## config.mk

```make
export PLATFORM = asap7
export DESIGN_NAME = view_step_input
export DESIGN_NICKNAME = d
export VERILOG_FILES = /design/src/rtl/view_step_input_pkg.sv /design/src/rtl/btn_debounce.sv /design/src/rtl/view_step_input.sv
export SDC_FILE = /design/constraint.sdc
export NUM_CORES = 1
export LEC_CHECK = 0
export BUFFER_PORTS_ARGS = -buffer_cell BUFx3_ASAP7_75t_R
export CAP_MARGIN = 10
export CORE_UTILIZATION = 43
export CORNER = BC
export DETAILED_ROUTE_END_ITERATION = 10
export GPL_TIMING_DRIVEN = 0
export PLACE_DENSITY = 0.59
export SLEW_MARGIN = 20
export SYNTH_ARGS = -nofsm -noshare
export SYNTH_HDL_FRONTEND = slang
export SYNTH_SLANG_ARGS = --single-unit
```

## constraint.sdc

```tcl
# times in ps, capacitances in fF
create_clock -name clk -period 520 [get_ports clk]
set_input_delay 52 -clock clk [delete_from_list [all_inputs] [get_ports clk]]
set_output_delay 52 -clock clk [all_outputs]
set_load 3 [all_outputs]
```

## src/rtl/view_step_input_pkg.sv

```systemverilog
// Shared constants for the board input front end: view codes and selector width.
package view_step_input_pkg;

  localparam int unsigned SEL_W = 3;
  localparam int unsigned DEFAULT_DEBOUNCE_CYCLES = 500000;

  typedef enum logic [SEL_W-1:0] {
    VIEW_PC_LO    = 3'd0,
    VIEW_PC_HI    = 3'd1,
    VIEW_REG_LO   = 3'd2,
    VIEW_REG_HI   = 3'd3,
    VIEW_INSTR_LO = 3'd4,
    VIEW_INSTR_HI = 3'd5
  } view_e;

endpackage

```

## src/rtl/btn_debounce.sv

```systemverilog
// Polarity-normalising 2-flop synchroniser, stability-count debouncer and rising-edge strobe.
module btn_debounce
  import view_step_input_pkg::*;
#(
  parameter int unsigned DEBOUNCE_CYCLES = DEFAULT_DEBOUNCE_CYCLES,
  parameter bit          ACTIVE_LOW      = 1'b1
) (
  input  logic clk_i,
  input  logic reset_i,
  input  logic btn_i,
  output logic level_o,
  output logic press_o
);

  localparam int unsigned CntW = (DEBOUNCE_CYCLES > 1) ? $clog2(DEBOUNCE_CYCLES) : 1;
  localparam logic [CntW-1:0] CntMax = CntW'(DEBOUNCE_CYCLES - 1);

  logic            raw_norm;
  logic            sync1_q, sync2_q;
  logic            level_q, level_d;
  logic            prev_q;
  logic [CntW-1:0] cnt_q, cnt_d;

  // Normalise before the synchroniser so reset can load the released level as 0.
  assign raw_norm = ACTIVE_LOW ? ~btn_i : btn_i;

  always_ff @(posedge clk_i) begin
    if (reset_i) begin
      sync1_q <= 1'b0;
      sync2_q <= 1'b0;
      level_q <= 1'b0;
      prev_q  <= 1'b0;
      cnt_q   <= '0;
    end else begin
      sync1_q <= raw_norm;
      sync2_q <= sync1_q;
      level_q <= level_d;
      prev_q  <= level_q;
      cnt_q   <= cnt_d;
    end
  end

  always_comb begin
    level_d = level_q;
    cnt_d   = '0;
    if (sync2_q != level_q) begin
      if (cnt_q == CntMax) begin
        level_d = sync2_q;
      end else begin
        cnt_d = cnt_q + CntW'(1);
      end
    end
  end

  assign level_o = level_q;
  assign press_o = level_q & ~prev_q;

endmodule

```

## src/rtl/view_step_input.sv

```systemverilog
// Button/switch front end: display view selector and CPU clock-enable (step or free run).
module view_step_input
  import view_step_input_pkg::*;
#(
  parameter int unsigned DEBOUNCE_CYCLES = DEFAULT_DEBOUNCE_CYCLES,
  parameter int unsigned NUM_VIEWS       = 6,
  parameter bit          BTN_ACTIVE_LOW  = 1'b1
) (
  input  logic             clk,
  input  logic             reset,
  input  logic             btn_next,
  input  logic             btn_prev,
  input  logic             btn_step,
  input  logic             sw_run,
  output logic [SEL_W-1:0] sel,
  output logic             cpu_en,
  output logic             step_pulse,
  output logic             run_mode
);

  localparam logic [SEL_W-1:0] SelMax = SEL_W'(NUM_VIEWS - 1);

  logic next_press, prev_press, step_press;
  logic next_level_unused, prev_level_unused, step_level_unused;
  logic run_level, run_press_unused;

  logic [SEL_W-1:0] sel_q, sel_d;
  logic             cpu_en_q, cpu_en_d;
  logic             step_pulse_q, step_pulse_d;
  logic             run_mode_q, run_mode_d;

  btn_debounce #(.DEBOUNCE_CYCLES(DEBOUNCE_CYCLES), .ACTIVE_LOW(BTN_ACTIVE_LOW)) u_next (
    .clk_i(clk), .reset_i(reset), .btn_i(btn_next),
    .level_o(next_level_unused), .press_o(next_press)
  );

  btn_debounce #(.DEBOUNCE_CYCLES(DEBOUNCE_CYCLES), .ACTIVE_LOW(BTN_ACTIVE_LOW)) u_prev (
    .clk_i(clk), .reset_i(reset), .btn_i(btn_prev),
    .level_o(prev_level_unused), .press_o(prev_press)
  );

  btn_debounce #(.DEBOUNCE_CYCLES(DEBOUNCE_CYCLES), .ACTIVE_LOW(BTN_ACTIVE_LOW)) u_step (
    .clk_i(clk), .reset_i(reset), .btn_i(btn_step),
    .level_o(step_level_unused), .press_o(step_press)
  );

  btn_debounce #(.DEBOUNCE_CYCLES(DEBOUNCE_CYCLES), .ACTIVE_LOW(1'b0)) u_run (
    .clk_i(clk), .reset_i(reset), .btn_i(sw_run),
    .level_o(run_level), .press_o(run_press_unused)
  );

  always_ff @(posedge clk) begin
    if (reset) begin
      sel_q        <= VIEW_PC_LO;
      cpu_en_q     <= 1'b0;
      step_pulse_q <= 1'b0;
      run_mode_q   <= 1'b0;
    end else begin
      sel_q        <= sel_d;
      cpu_en_q     <= cpu_en_d;
      step_pulse_q <= step_pulse_d;
      run_mode_q   <= run_mode_d;
    end
  end

  always_comb begin
    sel_d = sel_q;
    case ({next_press, prev_press})
      2'b10:   sel_d = (sel_q == SelMax) ? '0 : sel_q + SEL_W'(1);
      2'b01:   sel_d = (sel_q == '0) ? SelMax : sel_q - SEL_W'(1);
      default: sel_d = sel_q;
    endcase
  end

  // Gate on the incoming run level so cpu_en drops in the same cycle run_mode falls.
  always_comb begin
    run_mode_d   = run_level;
    step_pulse_d = step_press & ~run_level;
    cpu_en_d     = run_level | step_pulse_d;
  end

  assign sel        = sel_q;
  assign cpu_en     = cpu_en_q;
  assign step_pulse = step_pulse_q;
  assign run_mode   = run_mode_q;

endmodule

```

# Word-level counts from Yosys, hierarchy flattened
# Index checks and enable logic that the tools add are counted.
[word_totals]
reg_bits = 97
input_bits = 6
output_inout_bits = 6
wordCells = 69
[op_classes]
add_sub_neg = 6
n_eq_ne = 11
n_mux = 3
bitwise_logic = 16
reduce_logical = 10
[ops]
columns = ["operator", "count"]
rows = [
  ["19-bit by 1-bit adder with 19-bit output, second input constant", 4],
  ["19-bit == test, second input constant", 4],
  ["3-bit OR reduction", 4],
  ["1-bit NOT", 11],
  ["2-bit AND reduction", 4],
  ["3-bit 2-to-1 mux", 2],
  ["3-bit one-hot mux with 2 select lines", 1],
  ["1-bit AND", 4],
  ["1-bit inequality test", 4],
  ["3-bit by 1-bit adder with 3-bit output, second input constant", 1],
  ["3-bit == test, second input constant", 1],
  ["3-bit zero test", 1],
  ["3-bit by 1-bit subtractor with 3-bit output, second input constant", 1],
  ["2-bit by 1-bit == test with 1-bit output, second input constant", 1],
  ["2-bit == test, second input constant", 1],
  ["2-bit nonzero test", 1],
  ["1-bit bitwise OR", 1],
]

# Depth between registers and ports, before layout
# Gate-level depths: netlist of the first run.
[logic_depth]
depth_word = 4
depth_mapped = 6
ltp_nobuf = 5

# Modules after synthesis
# A second synthesis of the first run with hierarchy kept.
[unflattened]
hier_cells = 444
area_unflattened_um2 = 61.630
[modules_own_cells]
columns = ["mod", "n_inst", "cells_each", "area_each_um2", "seq_area_each_um2"]
rows = [
  ["btn_debounce at u_next ...", 3, 103, 14.288, 6.707],
  ["btn_debounce at u_run", 1, 103, 14.595, 6.707],
  ["view_step_input", 1, 32, 4.170, 1.750],
]

# Least setup slack after synthesis of the first run
# OpenSTA, ideal clock, no wires.
[synth_timing]
path_type = "register -> register"
startpoint = "register u_step.cnt_q[0]"
endpoint = "register u_step.cnt_q[18]"
setup_time_ps = 14.9
t_arrival_ps = 218.1
required_ps = 505.1
setup_slack_ps = 287.0
path_stages_with_launch = 7
path_buffers = 1
synth_period_minus_slack_ps = 233.0
cell_sequence = "DFFHQNx1 -> OR5x2 -> OR5x1 -> BUFx3 -> OR5x1 -> XOR2x2 -> AND2x4"
[synth_between]
elab_chain_len = 2
elab_cells_between_ends = 3
classes_between = "1 x add/sub; 1 x eq/ne; 1 x reduce/logical"
[synth_lines]
columns = ["item", "line", "source"]
rows = [
  ["start, declared", "btn_debounce.sv:22", "logic [CntW-1:0] cnt_q, cnt_d;"],
  ["start signal, assigned", "btn_debounce.sv:39", "cnt_q <= cnt_d;"],
  ["branches (longest 2 deep; another with 19-bit by 1-bit adder with 19-bit output)", "--", ""],
]
# Parallel ways; which one is timed is not known.
# A chain may end at the register's enable or synchronous reset.

# Worst setup path after layout of the first run
# Ends and elaborated chain as after synthesis.

==> impl_metrics.py, run 1 <==
metrics = {
    "timing": {
        "setup_viol": 0,
        "rsz0062_at_grt": "no",
        "fin_crit_sh_pct": 45.76,
        "relSlewSlack_pct": 82.16,
        "hold_viol_final": 0,
        "slew_viol_final": 0,
        "setup_ws_ps": 282.1,
        "layout_min_cycle_time_ps": 237.9,
        "tightestPinTransition_ps": 57.08,
        "worst_clock_skew_ps": 3.710,
        "tns_ps": 0,
        "fmax_ghz": 4.203,
    },
    "yosys": {
        "ys_async_sr_fraction_pct": 0,
        "synth_comb_area_leader": "simple AND/OR/NAND/NOR gates",
        "syn_nets": 421,
        "synth_warnings": 1,
        "synth_xor_area_share_pct": 6.552,
        "syn_area_sq_um": 58.74,
        "avgSynthCellArea_sq_um": 0.1415,
        "netlist_instances": 415,
        "synth-seq-cells": 97,
        "synthAdderAreaFrac_pct": 0,
        "synth_compound_area_share_pct": 6.528,
        "synth.distinct_cells": 30,
        "ys.flop_type": "DFFHQNx1",
        "seq_area_frac_synth_pct": 48.15,
        "yosys.area_share.simple_pct": 35.57,
    },
    "drt": {
        "highest_layer": "M5",
        "vias": 3374,
        "remaining_drc_errors": 0,
        "routedWlPerCell_um": 1.514,
        "wl_m4_um": 35,
        "viasPerCell": 6.427,
        "wirelength_um": 795,
        "drtPass1Iterations": 2,
        "drt_iter0_drc": 69,
        "final_antenna_net_count": 0,
        "m2_length_um": 390,
        "route.m3.wl_um": 346,
    },
    "pwr": {
        "p_sw_mw": 0.1007,
        "leakage_nw": 39.98,
        "pwr-share-comb_pct": 1.5,
        "sw_frac_of_total_pct": 19.19,
        "seq_power_share_pct": 53.6,
        "p_per_area_mw_per_mm2": 8096,
        "p_int_mw": 0.4239,
        "clkPwrFrac_pct": 44.8,
        "peakVddDrop_v": 0.002565,
    },
    "floorplanning": {
        "dieArea_sq_um": 187.4,
        "rows": 42,
        "dieHeight_um": 13.69,
        "fp.dieW_um": 13.69,
        "ios": 12,
        "core-area_sq_um": 131.7,
        "start_util_pct": 44.62,
    },
    "cts": {
        "postCtsSetupRepairBufs": 0,
        "clk_pin_slew_ps": 21,
        "tritoncts": "done",
        "hold_buffers": 0,
        "cts_resized": 0,
        "htree_num_levels": 3,
        "worstSkewPairLatency_ps": 50,
        "cts_num_sinks": 97,
        "cts-root-buf": "BUFx4",
        "clockBufferDepth": 2,
        "cts_buffers": 9,
    },
    "setup_path": {
        "worstPathArrival_ps": 282,
        "cp_max_fo": 9,
        "end_kind": "flip-flop",
        "crit_required_ps": 564,
        "critPathKind": "reg2reg",
        "crit_path_start_kind": "flip-flop",
    },
    "global_route": {
        "grt-ovfl-total": 0,
        "grt_pass1_vias": 3159,
        "grt_max_degree": 16,
        "grt_pass1_wl_um": 1374,
        "gr-usage-all-layers_pct": 5.456,
    },
    "layout": {
        "syn2layout_area_growth_pct": 10.30,
        "layout-drive-gt1-share_pct": 25.17,
        "fillers": 652,
        "stdcell_area_sq_um": 64.79,
        "final_core_util_pct": 49.21,
        "layout.nets": 442,
        "num_antenna_cells": 0,
    },
    "place": {
        "placed_cell_area_sq_um": 62.07,
        "place_ws_ps": 279.4,
        "io_buffers": 10,
        "hpwl_um": 557.9,
        "gp_congestion": 0.4942,
    },
    "run": {
        "cap_violations": 0,
    },
    "status": {
        "status": "finished clean",
    },
    "min_path": {
        "hold_class": "in2reg",
    },
}
final timing paths:
check	startpoint	to	slack (ps)	depth (start not counted)
setup / recovery	u_step.cnt_q[0]	u_step.cnt_q[18]	282	6
hold / removal	btn_step	u_step.sync1_q	6	2
setup reg to reg	u_step.cnt_q[0]	u_step.cnt_q[18]	282	6
hold reg to reg	u_run.sync1_q	u_run.sync2_q	33	1
area by class of cell:
class,count,area [sq um],share of cell area (%)
Sequential cell,97,28.29,43.65
Clock buffer,16,2.726,4.208
Tap cell,84,2.449,3.780
Inverter,27,1.181,1.823
Timing Repair Buffer,10,0.8748,1.350
Multi-Input combinational cell,282,28.58,44.10
Buffer,9,0.6998,1.080
flip-flops by register name, summed over array words and instances (netlist names):
signal and cells:
u_next.cnt_q 19, u_prev.cnt_q 19, u_run.cnt_q 19, u_step.cnt_q 19
sel 3, cpu_en 1, run_mode 1, step_pulse 1
u_next.level_o 1, u_next.prev_q 1, u_next.sync1_q 1, u_next.sync2_q 1
u_prev.level_o 1, u_prev.prev_q 1, u_prev.sync1_q 1, u_prev.sync2_q 1
u_run.level_o 1, u_run.sync1_q 1, u_run.sync2_q 1, u_step.level_o 1
u_step.prev_q 1, u_step.sync1_q 1, u_step.sync2_q 1
per-layer routing:
layer | up-vias | GRT usage (%)
M2 | 1813 | 13.40
M3 | 68 | 9.146
M6 | 0 | 0
M7 | - | 0
M4 | 19 | 1.872
M1 | 1474 | -
M5 | 0 | 2.624
worst max-delay path, stage by stage, from the launching register on:
cell	delay, ps
DFFHQNx1	50
OR5x2	47
OR5x1	34
BUFx3	19
OR5x1	38
XOR2x2	28
AND2x4	13
cells by family (layout without fill, tap and decap cells):
family                 Yosys count  in the layout
XOR/XNOR                        24             24
AO/OA/AOI/OAI                   33             33
AND/OR/NAND/NOR                225            225
buffers and inverters           36             62
flip-flops                      97             97
layout by cell type, fill, tap and decap left out, drive strengths merged:
cell and instances:
XOR2 17, NOR3 3, AND3 60, AOI211 1
XNOR2 7, OR5 10, AO22 1, AOI21 1
AO21 3, AND5 1, OR3 26, OR2 17
OR4 18, OA211 7, INV 27, NAND2 41
AND4 10, BUF 35, DFFHQN 97, NOR2 17
AND2 22, OAI21 20
per-stage QoR:
stage	hold WS [ps]	instances	power, mW
floorplan	32.84	415	0.2990
global placement	32.92	509	0.3008
detailed placement	33.27	509	0.3009
CTS	4.426	525	0.5289
global route	2.258	525	0.5364
finish	6.374	525	0.5246
power groups by stage:
| stage | Clock [mW] | Sequential [mW] | Combinational, mW |
|---|---|---|---|
| after floorplan | 0 | 0.293 | 0.00621 |
| after global placement | 0 | 0.293 | 0.00796 |
| after detailed placement | 0 | 0.293 | 0.00800 |
| after CTS | 0.239 | 0.281 | 0.00801 |
| after global routing | 0.247 | 0.281 | 0.00836 |
| final | 0.235 | 0.281 | 0.00792 |
synth_stat cells, types with 2 or more instances:
| cell type | instances | share of area (%) |
|---|---|---|
| XOR2x2 | 17 | 4.6 |
| OR5x1 | 9 | 1.8 |
| AND3x1 | 59 | 8.8 |
| NAND2x1 | 41 | 6.1 |
| OA211x2 | 7 | 1.4 |
| AND2x4 | 2 | 0.50 |
| OR4x1 | 16 | 2.8 |
| NOR2x1 | 17 | 2.5 |
| DFFHQNx1 | 97 | 48 |
| OR2x2 | 16 | 2.4 |
| OR3x1 | 24 | 3.6 |
| NOR3x1 | 3 | 0.82 |
| AO21x1 | 3 | 0.45 |
| OR4x2 | 2 | 0.40 |
| XNOR2x2 | 7 | 1.9 |
| OAI21x1 | 20 | 4.0 |
| AND2x2 | 20 | 3.0 |
| AND4x1 | 10 | 1.7 |
| INVx1 | 27 | 2.0 |
| BUFx2 | 6 | 0.74 |
| BUFx3 | 3 | 0.45 |
Power figures use the tool's default switching activity.
==> run 2, diff against run 1 <==
ABC_AREA = 1   (was unset)
PLACE_DENSITY = 0.61   (was 0.59)
clock period = 215 ps   (was 520 ps; I/O delays follow)
==> run 2 against run 1 <==
Flip-flop and latch count unchanged; first-iteration DRC count shrank 12%; global-route usage rose by 0.43 points; sequential power is 140% higher; critical path type unchanged; critical endpoint is now u_step.cnt_q[17].
==> impl_metrics.py, run 2 <==
metrics = {
    "status": {
        "status": "finished clean",
    },
    "timing": {
        "relSlewSlack_pct": 70.95,
        "setup_viol": 0,
        "hold_viol_final": 0,
        "tightestPinTransition_ps": 92.97,
        "fin_crit_sh_pct": 94.52,
        "rsz0062_at_grt": "no",
        "tns_ps": 0,
        "slew_viol_final": 0,
        "layout_min_cycle_time_ps": 203.2,
        "worst_clock_skew_ps": 4.038,
        "fmax_ghz": 4.921,
    },
    "drt": {
        "drtPass1Iterations": 4,
        "viasPerCell": 6.045,
        "remaining_drc_errors": 0,
        "vias": 4461,
        "final_antenna_net_count": 0,
        "routedWlPerCell_um": 1.478,
        "drt_iter0_drc": 61,
        "wirelength_um": 1091,
    },
    "yosys": {
        "synth.distinct_cells": 30,
        "ys.flop_type": "DFFHQNx1",
        "yosysMostFrequentCell": "NOR2x1",
        "syn_nets": 606,
        "ys_async_sr_fraction_pct": 0,
        "netlist_instances": 600,
        "synth_warnings": 1,
        "synthTopCellsByCount": "NOR2x1, DFFHQNx1, NAND2x1",
        "seq_area_frac_synth_pct": 36.42,
        "synth_top_area_share_pct": 36.42,
        "netlist_top_cells_area": "DFFHQNx1, NOR2x1, NAND2x1",
        "syn_area_sq_um": 77.67,
        "yosysTopAreaCell": "DFFHQNx1",
        "avgSynthCellArea_sq_um": 0.1294,
        "synth-seq-cells": 97,
    },
    "pwr": {
        "pwr-share-comb_pct": 2.7,
        "peakVddDrop_v": 0.005909,
        "p_sw_mw": 0.2941,
        "sw_frac_of_total_pct": 24.39,
        "seq_power_share_pct": 56.4,
        "clkPwrFrac_pct": 40.9,
        "p_int_mw": 0.9117,
        "power_mw": 1.206,
        "leakage_nw": 48.87,
        "p_per_area_mw_per_mm2": 14210,
    },
    "place": {
        "gp_congestion": 0.5253,
        "hpwl_um": 835.3,
        "io_buffers": 11,
    },
    "setup_path": {
        "end_kind": "flip-flop",
        "cpMaxStageDelayCell": "DFFHQNx1",
        "cp_num_buf_inv": 3,
        "critPathKind": "reg2reg",
        "path_cells": "NOR2x2 -> NAND2x1 -> INVx2 -> NAND3x1 -> OAI21x1 -> BUFx6f -> BUFx6f -> AOI21x1",
        "path_delay_family": "simple AND/OR/NAND/NOR gates",
        "worstPathArrival_ps": 243,
        "crit_top_cell": "BUFx6f",
        "crit_required_ps": 255,
        "critical-path-max-stage-delay_ps": 48,
        "cp_max_fo": 10,
        "crit_path_start_kind": "flip-flop",
    },
    "cts": {
        "clk_pin_slew_ps": 24,
        "tritoncts": "done",
        "htree_num_levels": 3,
        "clockBufferDepth": 2,
        "cts_buffers": 9,
        "cts-root-buf": "BUFx4",
        "cts_num_sinks": 97,
        "postCtsSetupRepairBufs": 0,
        "worstSkewPairLatency_ps": 50,
    },
    "floorplanning": {
        "ios": 12,
        "start_util_pct": 43.84,
        "core-area_sq_um": 177.2,
        "fp.dieW_um": 15.44,
        "dieHeight_um": 15.44,
        "dieArea_sq_um": 238.4,
        "rows": 49,
    },
    "layout": {
        "syn2layout_area_growth_pct": 9.254,
        "final_common_cell": "NOR2x1",
        "num_antenna_cells": 0,
        "layout.nets": 641,
        "mostFrequentLayoutCells": "NOR2x1, DFFHQNx1, NAND2x1",
        "layout-drive-gt1-share_pct": 21.72,
    },
    "global_route": {
        "grt_max_degree": 19,
        "grt_pass1_wl_um": 1907,
        "grt_pass1_vias": 4520,
        "grt-ovfl-total": 0,
        "gr-usage-all-layers_pct": 5.888,
    },
    "min_path": {
        "hold_class": "in2reg",
    },
    "run": {
        "cap_violations": 0,
    },
}
run 2: final timing paths:
check	depth (start not counted)	slack, ps	startpoint	endpoint
setup / recovery	8	12	u_step.cnt_q[0]	u_step.cnt_q[17]
hold / removal	4	4	sw_run	u_run.sync1_q
setup reg to reg	8	12	u_step.cnt_q[0]	u_step.cnt_q[17]
hold reg to reg	1	32	u_run.sync1_q	u_run.sync2_q
run 2: timing repair:
action,in CTS,in global routing
gates resized for setup,0,0
hold endpoints to repair,8,0
hold buffers,13,0
run 2: cell type report:
type / count / area, sq um
buffer: 12 / 1.516
clock buffer: 11 / 1.589
clock inverter: 5 / 0.8311
fill: 883 / 92.32
inverter: 72 / 3.208
multi-input combinational: 419 / 44.66
sequential: 97 / 28.29
tap: 98 / 2.858
timing repair buffer: 24 / 1.910
run 2: routing by layer:
| metal | GRT usage (%) | up-vias | share of wire (%) | routed length (um) |
|---|---|---|---|---|
| M1 | - | 1953 | - | - |
| M2 | 13.24 | 2402 | 45 | 492 |
| M4 | 1.369 | 19 | 3.3 | 36 |
| M6 | 0 | 0 | 0 | 0 |
| M7 | 0 | - | 0 | 0 |
| M5 | 1.898 | 0 | 2.2 | 24 |
| M3 | 12.04 | 87 | 49 | 538 |
run 2: logic make-up (layout without fill, tap and decap cells):
logic type             count (synthesis)  after routing  synth area share, %
AND/OR/NAND/NOR                      322            322                41.84
flip-flops                            97             97                36.42
buffers and inverters                 84            124                6.082
AO/OA/AOI/OAI                         71             71                10.29
XOR/XNOR                              26             26                5.369
run 2: stage by stage:
stage / instances / setup WS, ps / utilization [%] / instance area (sq um) / hold WS, ps
2_1_floorplan: 600 / 26.78 / - / 77.67 / 17.90
6_report: 738 / 11.77 / 47.89 / 84.86 / 4.210
4_1_cts: 738 / 10.85 / 47.89 / 84.86 / 2.614
3_5_place_dp: 709 / 10.10 / 45.99 / 81.49 / 29.11
5_1_grt: 738 / 2.394 / 47.89 / 84.86 / 1.124
3_3_place_gp: 709 / 11.40 / 45.99 / 81.49 / 29.13
run 2: power groups by stage:
stage	clock, mW	combinational [mW]	sequential (mW)
floorplan	0	0.0221	0.708
global route	0.521	0.0344	0.681
detailed placement	0	0.0280	0.708
finish	0.493	0.0329	0.680
global placement	0	0.0279	0.708
CTS	0.501	0.0333	0.680
run 2: worst register-to-register path, stage delays in order (launching register included):
cell and delay [ps]:
DFFHQNx1 48, NOR2x2 19, NAND2x1 25, INVx2 15, NAND3x1 21, OAI21x1 12, BUFx6f 19, BUFx6f 21
AOI21x1 14
